===== src/rtl/arb_priority_8_if.sv =====
// arb_priority_8_if: request/grant bundle between the requesting agents (master)
// and the arbiter (slave).
interface arb_priority_8_if;
  logic [7:0] req;
  logic       rel;
  logic [7:0] gnt;
  logic [2:0] gnt_id;
  logic       gnt_valid;
  logic       timeout;

  modport master (
    output req, rel,
    input  gnt, gnt_id, gnt_valid, timeout
  );

  modport slave (
    input  req, rel,
    output gnt, gnt_id, gnt_valid, timeout
  );
endinterface


===== src/rtl/arb_priority_8.sv =====
// arb_priority_8: eight-requester arbiter with grant hold, release and forced timeout.
// Define ARB_ROUND_ROBIN_EN to replace fixed priority (bit 7 highest) with rotating priority.
module arb_priority_8 #(
  parameter int HOLD_MAX = 16,
  parameter int CNT_W    = 8
) (
  input  logic            clk,
  input  logic            rst,
  arb_priority_8_if.slave bus
);

  typedef enum logic {
    IDLE  = 1'b0,
    GRANT = 1'b1
  } state_t;

  state_t           r_state;
  state_t           w_state_nxt;
  logic [7:0]       r_gnt;
  logic [7:0]       w_gnt_nxt;
  logic [2:0]       r_gnt_id;
  logic [2:0]       w_gnt_id_nxt;
  logic             r_gnt_valid;
  logic             w_gnt_valid_nxt;
  logic             r_timeout;
  logic             w_timeout_nxt;
  logic [CNT_W-1:0] r_cnt;
  logic [CNT_W-1:0] w_cnt_nxt;

  logic [2:0]       w_win_id;
  logic             w_req_any;
  logic             w_rel_normal;
  logic             w_hold_expired;

  assign w_req_any      = |bus.req;
  assign w_rel_normal   = bus.rel | ~bus.req[r_gnt_id];
  assign w_hold_expired = (r_cnt == CNT_W'(HOLD_MAX));

`ifdef ARB_ROUND_ROBIN_EN
  logic [2:0] r_last;
  logic [2:0] w_cand;

  // Scan from lowest to highest priority so the last hit is the winner; last itself is lowest.
  always_comb begin
    w_win_id = r_last;
    w_cand   = r_last;
    for (int i = 8; i >= 1; i--) begin
      w_cand = r_last - 3'(i);
      if (bus.req[w_cand]) begin
        w_win_id = w_cand;
      end
    end
  end

  always_ff @(posedge clk or posedge rst) begin
    if (rst) begin
      r_last <= 3'd0;
    end else if (r_state == IDLE && w_req_any) begin
      r_last <= w_win_id;
    end
  end
`else
  always_comb begin
    w_win_id = 3'd0;
    for (int i = 0; i < 8; i++) begin
      if (bus.req[i]) begin
        w_win_id = 3'(i);
      end
    end
  end
`endif

  // Normal release is tested before the hold limit so a coinciding rel suppresses timeout.
  always_comb begin
    w_state_nxt     = r_state;
    w_gnt_nxt       = r_gnt;
    w_gnt_id_nxt    = r_gnt_id;
    w_gnt_valid_nxt = r_gnt_valid;
    w_timeout_nxt   = 1'b0;
    w_cnt_nxt       = r_cnt;
    case (r_state)
      IDLE: begin
        if (w_req_any) begin
          w_state_nxt     = GRANT;
          w_gnt_nxt       = 8'd1 << w_win_id;
          w_gnt_id_nxt    = w_win_id;
          w_gnt_valid_nxt = 1'b1;
          w_cnt_nxt       = CNT_W'(1);
        end
      end
      GRANT: begin
        if (w_rel_normal || w_hold_expired) begin
          w_state_nxt     = IDLE;
          w_gnt_nxt       = 8'd0;
          w_gnt_valid_nxt = 1'b0;
          w_timeout_nxt   = ~w_rel_normal;
          w_cnt_nxt       = '0;
        end else begin
          w_cnt_nxt = r_cnt + CNT_W'(1);
        end
      end
      default: begin
        w_state_nxt     = IDLE;
        w_gnt_nxt       = 8'd0;
        w_gnt_valid_nxt = 1'b0;
        w_cnt_nxt       = '0;
      end
    endcase
  end

  always_ff @(posedge clk or posedge rst) begin
    if (rst) begin
      r_state     <= IDLE;
      r_gnt       <= 8'd0;
      r_gnt_id    <= 3'd0;
      r_gnt_valid <= 1'b0;
      r_timeout   <= 1'b0;
      r_cnt       <= '0;
    end else begin
      r_state     <= w_state_nxt;
      r_gnt       <= w_gnt_nxt;
      r_gnt_id    <= w_gnt_id_nxt;
      r_gnt_valid <= w_gnt_valid_nxt;
      r_timeout   <= w_timeout_nxt;
      r_cnt       <= w_cnt_nxt;
    end
  end

  assign bus.gnt       = r_gnt;
  assign bus.gnt_id    = r_gnt_id;
  assign bus.gnt_valid = r_gnt_valid;
  assign bus.timeout   = r_timeout;

endmodule


===== src/flat_wrapper.sv =====
// flat-port wrapper written by rule: the top's interface ports become plain ports
module arb_priority_8_flat 
#(
  parameter int HOLD_MAX = 16,
  parameter int CNT_W    = 8
)
  (clk, rst, bus_req, bus_rel, bus_gnt, bus_gnt_id, bus_gnt_valid, bus_timeout);
  arb_priority_8_if bus_i ();
  input  logic clk;
  input  logic rst;
  input wire logic [$bits(bus_i.req)-1:0] bus_req;
  input wire logic [$bits(bus_i.rel)-1:0] bus_rel;
  output wire logic [$bits(bus_i.gnt)-1:0] bus_gnt;
  output wire logic [$bits(bus_i.gnt_id)-1:0] bus_gnt_id;
  output wire logic [$bits(bus_i.gnt_valid)-1:0] bus_gnt_valid;
  output wire logic [$bits(bus_i.timeout)-1:0] bus_timeout;
  assign bus_i.req = bus_req;
  assign bus_i.rel = bus_rel;
  assign bus_gnt = bus_i.gnt;
  assign bus_gnt_id = bus_i.gnt_id;
  assign bus_gnt_valid = bus_i.gnt_valid;
  assign bus_timeout = bus_i.timeout;
  arb_priority_8 #(.HOLD_MAX(HOLD_MAX), .CNT_W(CNT_W)) u_core (.clk(clk), .rst(rst), .bus(bus_i));
endmodule

===== config.mk =====
export PLATFORM = asap7
export DESIGN_NAME = arb_priority_8_flat
export DESIGN_NICKNAME = d
export VERILOG_FILES = /design/src/rtl/arb_priority_8_if.sv /design/src/rtl/arb_priority_8.sv /design/src/flat_wrapper.sv
export SDC_FILE = /design/constraint.sdc
export NUM_CORES = 1
export LEC_CHECK = 0
export ABC_AREA = 0
export BUFFER_PORTS_ARGS = -buffer_cell BUFx2_ASAP7_75t_R
export CAP_MARGIN = 10
export CORE_MARGIN = 1
export CORE_UTILIZATION = 45
export CORNER = WC
export CTS_BUF_LIST = BUFx8_ASAP7_75t_R
export DETAILED_ROUTE_END_ITERATION = 10
export PLACE_DENSITY = 0.67
export SYNTH_ARGS = -nofsm -noshare
export SYNTH_HDL_FRONTEND = slang
export SYNTH_SLANG_ARGS = --single-unit

===== constraint.sdc =====
# times in ps, capacitances in fF
create_clock -name clk -period 450 [get_ports clk]
set_input_delay 45 -clock clk [delete_from_list [all_inputs] [get_ports clk]]
set_output_delay 45 -clock clk [all_outputs]
set_load 1 [all_outputs]

==> results by group, run 1 <==
Yosys
  – Adder-Cell Fraction of Synth Area: 0
  – XOR/XNOR share of the synthesized area: 0.02564
  – Ys flop type: DFFASRHQNx1
  – Syn. warnings: 1
  – Cell Area, Synth: 18.76 um2
  – Synth Area per Inst: between 0.1 and 0.15 um2
  – Synth cell types: 34
  – Synthesized instance count: 132
  – Async set-reset flop share out of synthesis: 1.000
  – Share of the synthesized area in the top cell type: 0.4444
  – Area share of and/or/nand/nor cells after synthesis: 0.2137
  – Post-synth top area cell: DFFASRHQNx1
  – Seq/Total Area, Yosys: 0.4444
  – Top cells by area, synth: DFFASRHQNx1 (44%), AO21x1 (5.6%), INVx1 (5.4%)
  – Main combinational cell family by area after synthesis: simple AND/OR/NAND/NOR gates
  – Post-synthesis compound-gate area fraction: 0.2082
  – Number of synthesized register bits: 22

Die
  – Row count: 23
  – Starting Density: 0.4702
  – Top Ports: 24
  – DIE WIDTH: ~8.5 um
  – Die span in y: 8.457 um
  – Die Area: 71.52 um2
  – Core area: 39.91 um2

Critical path
  – Buf/Inv on CP: 0
  – Worst-path fanout max: 16
  – Crit-path max cell delay: between 100 and 150 ps
  – Worst EP arrival: 484 ps
  – Setup crit end kind: flop
  – CP max-delay cell: DFFASRHQNx1
  – Critical Path Start Type: flop
  – Worst Path Required: 506 ps
  – Worst Setup Path Type: reg2reg
  – Crit path max-delay family: compound AO/OA/AOI/OAI gates
  – Worst-path cell chain: AND2x2 > AO21x1 > OA222x2 > AO21x2 > OA211x2

Power and ir drop
  – PwrDens: approximately 7300 mW/mm2
  – Switching pwr: ~60 uW
  – Leak Pwr: ~0.22 uW
  – Logic pwr share: 0.438
  – Final Power: approximately 170 uW
  – Sw frac: 0.3621
  – Internal: 106.1 uW
  – VDD IR max: 2835 uV
  – Clk network pwr share: 0.226
  – Flop pwr share: 0.336

Worst hold path
  – Hold WC Path Type: in2reg

Finish
  – P&R area growth vs syn: 21.76%
  – Final Net Count: 188
  – Area of the multi-input gates: 8.398 um2
  – Fin cells: 222
  – Share of cells above drive strength 1: 0.3523
  – Ant diodes: 0
  – Seq. cell area: around 8.3 um2
  – Post-route cell area: 22.85 um2
  – # fillers: 221

Timing
  – RSZ-0062 raised after global routing: no
  – Hold_ws: 29.63 ps
  – FMAX: between 2 and 2.5 GHz
  – Clock Skew: 2.829 ps
  – Final hold violations: 0
  – Crit share post-route: 0.9504
  – Max Slew Vio Count: 0
  – Period minus WS final: 427.7 ps
  – Worst slew pin tran: 198.5 ps
  – Setup TNS: 0 ps
  – Max-slew headroom: 0.3797
  – # setup viols final: 0

Placed design
  – Gpl congestion: 0.5141
  – Detail Placement HPWL: 272.8 um
  – Cells after DPL: 218
  – Buffers on Ports: 23
  – DP Area: approximately 22 um2

Clock network
  – Max Buffers Root-to-Sink: 2
  – TritonCTS clock tree: done
  – Post-CTS Resized: 0
  – Worst-Skew Late Latency: 64 ps
  – Root Buffer Master: BUFx8
  – Hold Buf Count CTS: 0
  – Setup repair bufs after CTS: 0
  – Worst-path clk slew: 24 ps
  – CTS H-tree depth: 1
  – CTS sink cnt: 22
  – Cts bufs inserted: 3

Global route
  – Overflow after GRT: 0
  – M4 usage: 0.02041
  – Overall Global Routing Usage: 0.06253
  – Vias in the first global route: 1248
  – M3 Use GR: 0.1260
  – First-pass GRT wire length: roughly 550 um
  – Most Crowded Layer GR: M2
  – Largest net degree at the start of global routing: 17
  – M2 Resource Use GR: 0.1393

Routing
  – Final WL: 338 um
  – Via Count: 1317
  – 1st-iter DRT viols: 35
  – Per-cell routed wire length: between 1.5 and 2 um
  – Post-DRT Antenna Nets: 0
  – DR pass1 iterations: 2
  – DR DRC count: 0
  – Average vias per placed instance: 5.932

Run status
  – Status: finished clean

Job
  – Max_cap viols: 0
==> through the flow <==
| stage | worst slack [ps] | utilization |
|---|---|---|
| after detailed placement | 25.12 | 0.5550 |
| final | 22.31 | 0.5725 |
| after global routing | 10.98 | 0.5725 |
| after CTS | 21.68 | 0.5725 |
| after global placement | 31.06 | 0.5550 |
| after floorplan | 47.43 | - |
==> cells by family (layout without fill, tap and decap cells) <==
family          after synthesis  after routing
buf+inv                      33             56
flops                        22             22
other cells                   1             22
xor+xnor                      3              3
compound gates               35             35
simple gates                 38             38
==> final timing paths <==
path,from,to,slack (ps),depth (start not counted)
min in group asynchronous,rst,u_core.r_cnt[4],32,2
hold reg to reg,u_core.bus.gnt[0],u_core.bus.gnt[0],87,1
hold / removal,bus_req[5],u_core.bus.gnt[5],30,2
max in group asynchronous,rst,u_core.r_cnt[3],299,3
setup / recovery,u_core.bus.gnt_id[0],u_core.r_cnt[4],22,5
setup reg to reg,u_core.bus.gnt_id[0],u_core.r_cnt[4],22,5
==> synth_stat cells (2+ instances only) <==
cell         count
NOR2x1           5
BUFx2            5
INVx1           23
OR4x2            2
AND2x2           7
BUFx6f           3
AO22x2           2
AND4x1           2
OAI21x1          3
XOR2x2           2
NAND2x1          5
AO32x1           4
OA211x2          2
OA21x2           3
OR2x2            4
OR4x1            2
AOI21x1          5
AO21x1          12
AOI211x1         2
DFFASRHQNx1     22
AND3x1           4
==> power groups by stage <==
stage	sequential, uW	combinational, uW	clock (uW)
6_report	56.0	73.0	37.7
5_1_grt	56.7	77.2	39.9
4_1_cts	56.2	73.6	38.4
3_5_place_dp	57.0	73.3	0
3_3_place_gp	56.7	72.7	0
2_1_floorplan	55.6	61.3	0
==> registers in the layout, summed over array words and instances (netlist names) <==
| signal | flops |
|---|---|
| u_core.bus.gnt | 8 |
| u_core.r_cnt | 8 |
| u_core.bus.gnt_id | 3 |
| u_core.bus.gnt_valid | 1 |
| u_core.bus.timeout | 1 |
| u_core.r_state | 1 |
==> cell usage in the layout (no fill, tap or decap), drive strengths merged, types with 3 or more instances in the layout <==
cell | netlist | final
AND2 | 8 | 8
AO21 | 13 | 13
AO32 | 4 | 4
TIEHI | 1 | 22
NAND2 | 5 | 5
OAI21 | 3 | 3
BUF | 9 | 32
AND3 | 4 | 4
DFFASRHQN | 22 | 22
OR4 | 4 | 4
OR2 | 4 | 4
OA21 | 3 | 3
AOI21 | 5 | 5
INV | 24 | 24
NOR2 | 5 | 5
==> routing by layer <==
layer,up-vias,routed length (um),part of all wire
M5,0,14,0.041
M2,716,129,0.38
M7,-,0,0
M3,76,164,0.49
M4,17,29,0.086
M6,0,0,0
M1,508,-,-
==> area by class of cell <==
cell class / instances / area share
Tie cell: 22 / 0.04212
Tap cell: 46 / 0.05871
Sequential cell: 22 / 0.3650
Multi-Input combinational cell: 76 / 0.3676
Inverter: 24 / 0.04659
Clock buffer: 4 / 0.03063
Timing Repair Buffer: 28 / 0.08934
(Power assumes the default switching activity.)
==> run 2, diff against run 1 <==
--- a/config.mk
+++ b/config.mk
@@ -12,6 +12,7 @@
 export CORE_UTILIZATION = 45
 export CORNER = WC
 export CTS_BUF_LIST = BUFx8_ASAP7_75t_R
+export CTS_CLUSTER_DIAMETER = 25
 export DETAILED_ROUTE_END_ITERATION = 10
 export PLACE_DENSITY = 0.67
 export SYNTH_ARGS = -nofsm -noshare
==> constraint.sdc (replaced) <==
# times in ps, capacitances in fF
create_clock -name clk -period 450 [get_ports clk]
set_input_delay 112.5 -clock clk [delete_from_list [all_inputs] [get_ports clk]]
set_output_delay 112.5 -clock clk [all_outputs]
set_load 1 [all_outputs]
==> results by group, run 2 (synthesis gave the netlist of run 1 again) <==
Timing
  – Crit share post-route: 0.9369
  – Setup TNS: 0 ps
  – Max Slew Vio Count: 0
  – Period minus WS final: about 420 ps
  – Final hold violations: 0
  – Worst slew pin tran: 114.5 ps
  – Hold_ws: 71.13 ps
  – FMAX: 2.372 GHz
  – Max-slew headroom: 0.6421
  – Setup ws final: 28.40 ps
  – RSZ-0062 raised after global routing: no
  – Clock Skew: 3.285 ps
  – # setup viols final: 0

Critical path
  – Worst-path cell chain: AND2x2 > AO21x1 > OA222x2 > AO21x2 > OA211x2
  – Worst Setup Path Type: reg2reg
  – Reg2Reg Depth: 5
  – Worst Path Required: 507 ps
  – Crit-path max cell delay: about 130 ps
  – R2R Path Start: u_core.bus.gnt_id[0]
  – Critical Path Start Type: flop
  – Buf/Inv on CP: 0
  – Critical path launch point: u_core.bus.gnt_id[0]
  – Setup crit end kind: flop
  – Worst EP arrival: 479 ps
  – Crit path max-delay family: compound AO/OA/AOI/OAI gates
  – Worst path depth: 5
  – CP max-delay cell: DFFASRHQNx1
  – Worst-path fanout max: 16

Routing
  – Average vias per placed instance: 6.053
  – Per-cell routed wire length: 1.586 um
  – Final WL: 360 um
  – M4 routed WL: between 30 and 40 um
  – Post-DRT Antenna Nets: 0
  – DR DRC count: 0
  – Wire length on M2: 140 um
  – Routed wl M3: 169 um
  – 1st-iter DRT viols: 32
  – Via Count: approximately 1400
  – DR pass1 iterations: 2

Finish
  – Share of cells above drive strength 1: 0.3702
  – Most common cell after layout, fill and taps aside: BUFx2
  – Final Net Count: slightly below 200
  – # fillers: 221
  – Commonest non-fill, non-tap cells in the layout: BUFx2 (32), INVx1 (23), DFFASRHQNx1 (22), TIEHIx1 (22), AO21x1 (12)
  – Ant diodes: 0
  – P&R area growth vs syn: 23.55%

Global route
  – First-pass GRT wire length: 585 um
  – Largest net degree at the start of global routing: 17
  – Overall Global Routing Usage: 0.06572
  – Vias in the first global route: 1292
  – Overflow after GRT: 0

Placed design
  – Dpl ws: 18.14 ps
  – Gpl congestion: between 0.4 and 0.5
  – Detail Placement HPWL: 283.7 um
  – Buffers on Ports: 23

Clock network
  – TritonCTS clock tree: done
  – Worst-path clk slew: 25 ps
  – Hold Buf Count CTS: 0
  – Worst-Skew Late Latency: between 60 and 70 ps
  – Max Buffers Root-to-Sink: 2
  – Post-CTS Resized: 0
  – Cts bufs inserted: 3
  – CTS sink cnt: 22
  – Setup repair bufs after CTS: 0
  – CTS H-tree depth: 1
  – Root Buffer Master: BUFx8

Die
  – Die Area: 71.52 um2
  – Row count: 23
  – DIE WIDTH: 8.457 um
  – Top Ports: 24
  – Die span in y: 8.457 um
  – Core area: 39.91 um2
  – Starting Density: 0.4702

Power and ir drop
  – Switching pwr: 62.59 uW
  – Internal: 102.6 uW
  – Sw frac: 0.3783
  – VDD IR max: 2326 uV
  – Leak Pwr: approximately 0.22 uW
  – Clk network pwr share: 0.200
  – PwrDens: 7137 mW/mm2
  – Flop pwr share: 0.346
  – Logic pwr share: 0.454

Run status
  – Status: finished clean

Job
  – Max_cap viols: 0

Worst hold path
  – Hold WC Path Type: in2async
## run 2: changes by cell type in the layout (fill, tap and decap cells not counted)
cell / change
BUFx2: +4
BUFx8: -1
BUFx6f: +1
INVx3: +1
## run 2: final cells by class
cell class | instances | area, um2 | area share
tie cells | 22 | 0.9623 | 0.04151
clock buffers | 3 | 0.5249 | 0.02264
well taps | 46 | 1.341 | 0.05786
flip-flops and latches | 22 | 8.340 | 0.3597
clock inverters | 1 | 0.07290 | 0.003145
repair buffers | 33 | 2.479 | 0.1069
multi-input cells | 76 | 8.398 | 0.3623
inverters | 24 | 1.064 | 0.04591
## run 2: per-stage QoR
step	utilization	instances	area (um2)	power (uW)
floorplan	-	153	19.68	116.9
global placement	0.5659	223	22.58	132.2
detailed placement	0.5659	223	22.58	132.9
CTS	0.5809	227	23.18	166.4
global route	0.5809	227	23.18	171.9
finish	0.5809	227	23.18	165.5
## run 2: worst paths after layout
check	endpoint	slack [ps]
max in group asynchronous	u_core.bus.gnt[2]	259
setup / recovery	u_core.r_cnt[4]	28
hold reg to reg	u_core.bus.gnt[0]	86
hold / removal	u_core.r_state	71
setup reg to reg	u_core.r_cnt[4]	28
min in group clk	u_core.bus.gnt[0]	86
## run 2: layer usage
metal,vias to the layer above,GRT usage,part of all wire
M1,518,-,-
M2,753,0.1477,0.39
M3,89,0.1311,0.47
M4,14,0.02461,0.097
M5,0,0.01827,0.042
M6,0,0,0
M7,-,0,0
## run 2: power by group through the flow
stage | Clock (uW) | Combinational (uW) | Sequential (uW)
floorplan | 0 | 61.3 | 55.6
global placement | 0 | 74.6 | 57.6
detailed placement | 0 | 75.0 | 57.9
CTS | 33.9 | 75.4 | 57.1
global route | 34.8 | 79.1 | 58.0
finish | 33.2 | 75.1 | 57.2
==> run 3, diff against run 2 <==
--- a/config.mk
+++ b/config.mk
@@ -6,8 +6,9 @@
 export NUM_CORES = 1
 export LEC_CHECK = 0
 export ABC_AREA = 0
-export BUFFER_PORTS_ARGS = -buffer_cell BUFx2_ASAP7_75t_R
+export BUFFER_PORTS_ARGS = -buffer_cell BUFx4_ASAP7_75t_R
 export CAP_MARGIN = 10
+export CORE_ASPECT_RATIO = 0.75
 export CORE_MARGIN = 1
 export CORE_UTILIZATION = 45
 export CORNER = WC
==> results by group, run 3 (synthesis gave the netlist of run 1 again) <==
Power and ir drop
  – Leak Pwr: 0.2451 uW
  – PwrDens: between 7000 and 8000 mW/mm2
  – VDD IR max: 3046 uV
  – Final Power: between 150 and 200 uW

Worst hold path
  – Hold WC Path Type: reg2reg
  – Beginning of the worst hold path: u_core.bus.gnt[0]
  – Hold Path Stages: 1
  – Worst Hold End: u_core.bus.gnt[0]

Critical path
  – Worst path depth: 5
  – R2R Path Start: u_core.bus.gnt_id[0]
  – Critical path launch point: u_core.bus.gnt_id[0]
  – Buf/Inv on CP: 0
  – Reg-to-reg slack, setup: 28 ps
  – Worst Path Required: 506 ps
  – Worst-path fanout max: 16
  – Setup crit end kind: flop
  – Critical Path Start Type: flop
  – Crit path max-delay family: compound AO/OA/AOI/OAI gates
  – Crit-path max cell delay: 129 ps
  – Worst EP arrival: 478 ps
  – R2R Path End: u_core.r_cnt[4]
  – Reg2Reg Depth: 5
  – Worst-path cell chain: AND2x2 > AO21x1 > OA222x2 > AO21x2 > OA211x2
  – Worst Setup Path Type: reg2reg
  – CP max-delay cell: DFFASRHQNx1

Timing
  – Worst slew pin tran: 146.8 ps
  – # setup viols final: 0
  – Max-slew headroom: 0.5412
  – Period minus WS final: 421.6 ps
  – RSZ-0062 raised after global routing: no
  – Max Slew Vio Count: 0
  – Setup TNS: 0 ps
  – Final hold violations: 0
  – FMAX: 2.372 GHz
  – Clock Skew: 2.758 ps
  – Crit share post-route: 0.9369
  – Setup ws final: 28.41 ps

Routing
  – Via Count: about 1400
  – Post-DRT Antenna Nets: 0
  – Average vias per placed instance: roughly 6.2
  – DR DRC count: 0
  – DR pass1 iterations: 3
  – Per-cell routed wire length: about 1.6 um
  – Final WL: between 300 and 400 um
  – 1st-iter DRT viols: 8

Clock network
  – CTS sink cnt: 22
  – CTS H-tree depth: 1
  – TritonCTS clock tree: done
  – Post-CTS Resized: 0
  – Worst-Skew Late Latency: 64 ps
  – Root Buffer Master: BUFx8
  – Hold Buf Count CTS: 0
  – Max Buffers Root-to-Sink: 2
  – Setup repair bufs after CTS: 0
  – Worst-path clk slew: 23 ps
  – Cts bufs inserted: 3

Finish
  – Post-route cell area: around 24 um2
  – Ant diodes: 0
  – Commonest non-fill, non-tap cells in the layout: INVx1 (23), BUFx4 (23), DFFASRHQNx1 (22), TIEHIx1 (22), AO21x1 (12)
  – Share of cells above drive strength 1: 0.3631
  – P&R area growth vs syn: 25.57%
  – Final Net Count: between 150 and 200

Die
  – Die span in y: 7.592 um
  – Starting Density: 0.4697
  – DIE WIDTH: 9.456 um
  – Die Area: roughly 70 um2
  – Core area: 39.95 um2
  – Top Ports: 24
  – Row count: 20

Global route
  – Overall Global Routing Usage: 0.06287
  – First-pass GRT wire length: 581 um
  – Overflow after GRT: 0
  – Largest net degree at the start of global routing: 23
  – Vias in the first global route: 1252

Placed design
  – Gpl congestion: 0.4940
  – DP Area: 22.86 um2
  – Detail Placement HPWL: approximately 280 um
  – Buffers on Ports: 23
  – Dpl ws: between 10 and 15 ps

Job
  – Max_cap viols: 0

Run status
  – Status: finished clean
[run 3: cell types whose count changed in the layout (fill, tap and decap cells not counted)]
cell	change
BUFx2	-24
BUFx4	+23
BUFx6f	-1
BUFx8	+1
INVx3	-1
[run 3: worst max path at each step]
stage / to / slack, ps
after global routing: u_core.r_cnt[4] / 18
after floorplan: u_core.r_cnt[4] / 26
after detailed placement: u_core.r_cnt[4] / 11
after global placement: u_core.r_cnt[4] / 12
after CTS: u_core.r_cnt[4] / 27
final: u_core.r_cnt[4] / 28
[run 3: cell type report]
cell class | instances | area [um2]
multi-input cells | 76 | 8.398
inverters | 24 | 1.064
tie cells | 22 | 0.9623
clock buffers | 4 | 0.6998
flip-flops and latches | 22 | 8.340
well taps | 40 | 1.166
fillers | 224 | 16.39
repair buffers | 31 | 2.931
[run 3: per-layer routing]
layer  vias up  track usage  wire [um]
M2         762       0.1543        139
M1         514            -          -
M4          16      0.02821         35
M7           -            0          0
M6           0            0          0
M3          75       0.1111        159
M5           0      0.01805         13
[run 3: metrics by stage]
step / util / hold slack, ps / std cells
final: 0.5898 / 83.86 / 219
after global routing: 0.5898 / 88.78 / 219
after CTS: 0.5898 / 84.64 / 219
after detailed placement: 0.5723 / 84.68 / 215
after global placement: 0.5723 / 85.52 / 215
after floorplan: - / 81.13 / 153
[run 3: power breakdown]
| part | switching, uW | internal [uW] |
|---|---|---|
| sequential | 9.11 | 47.8 |
| combinational | 38.7 | 40.8 |
| clock | 13.7 | 23.6 |
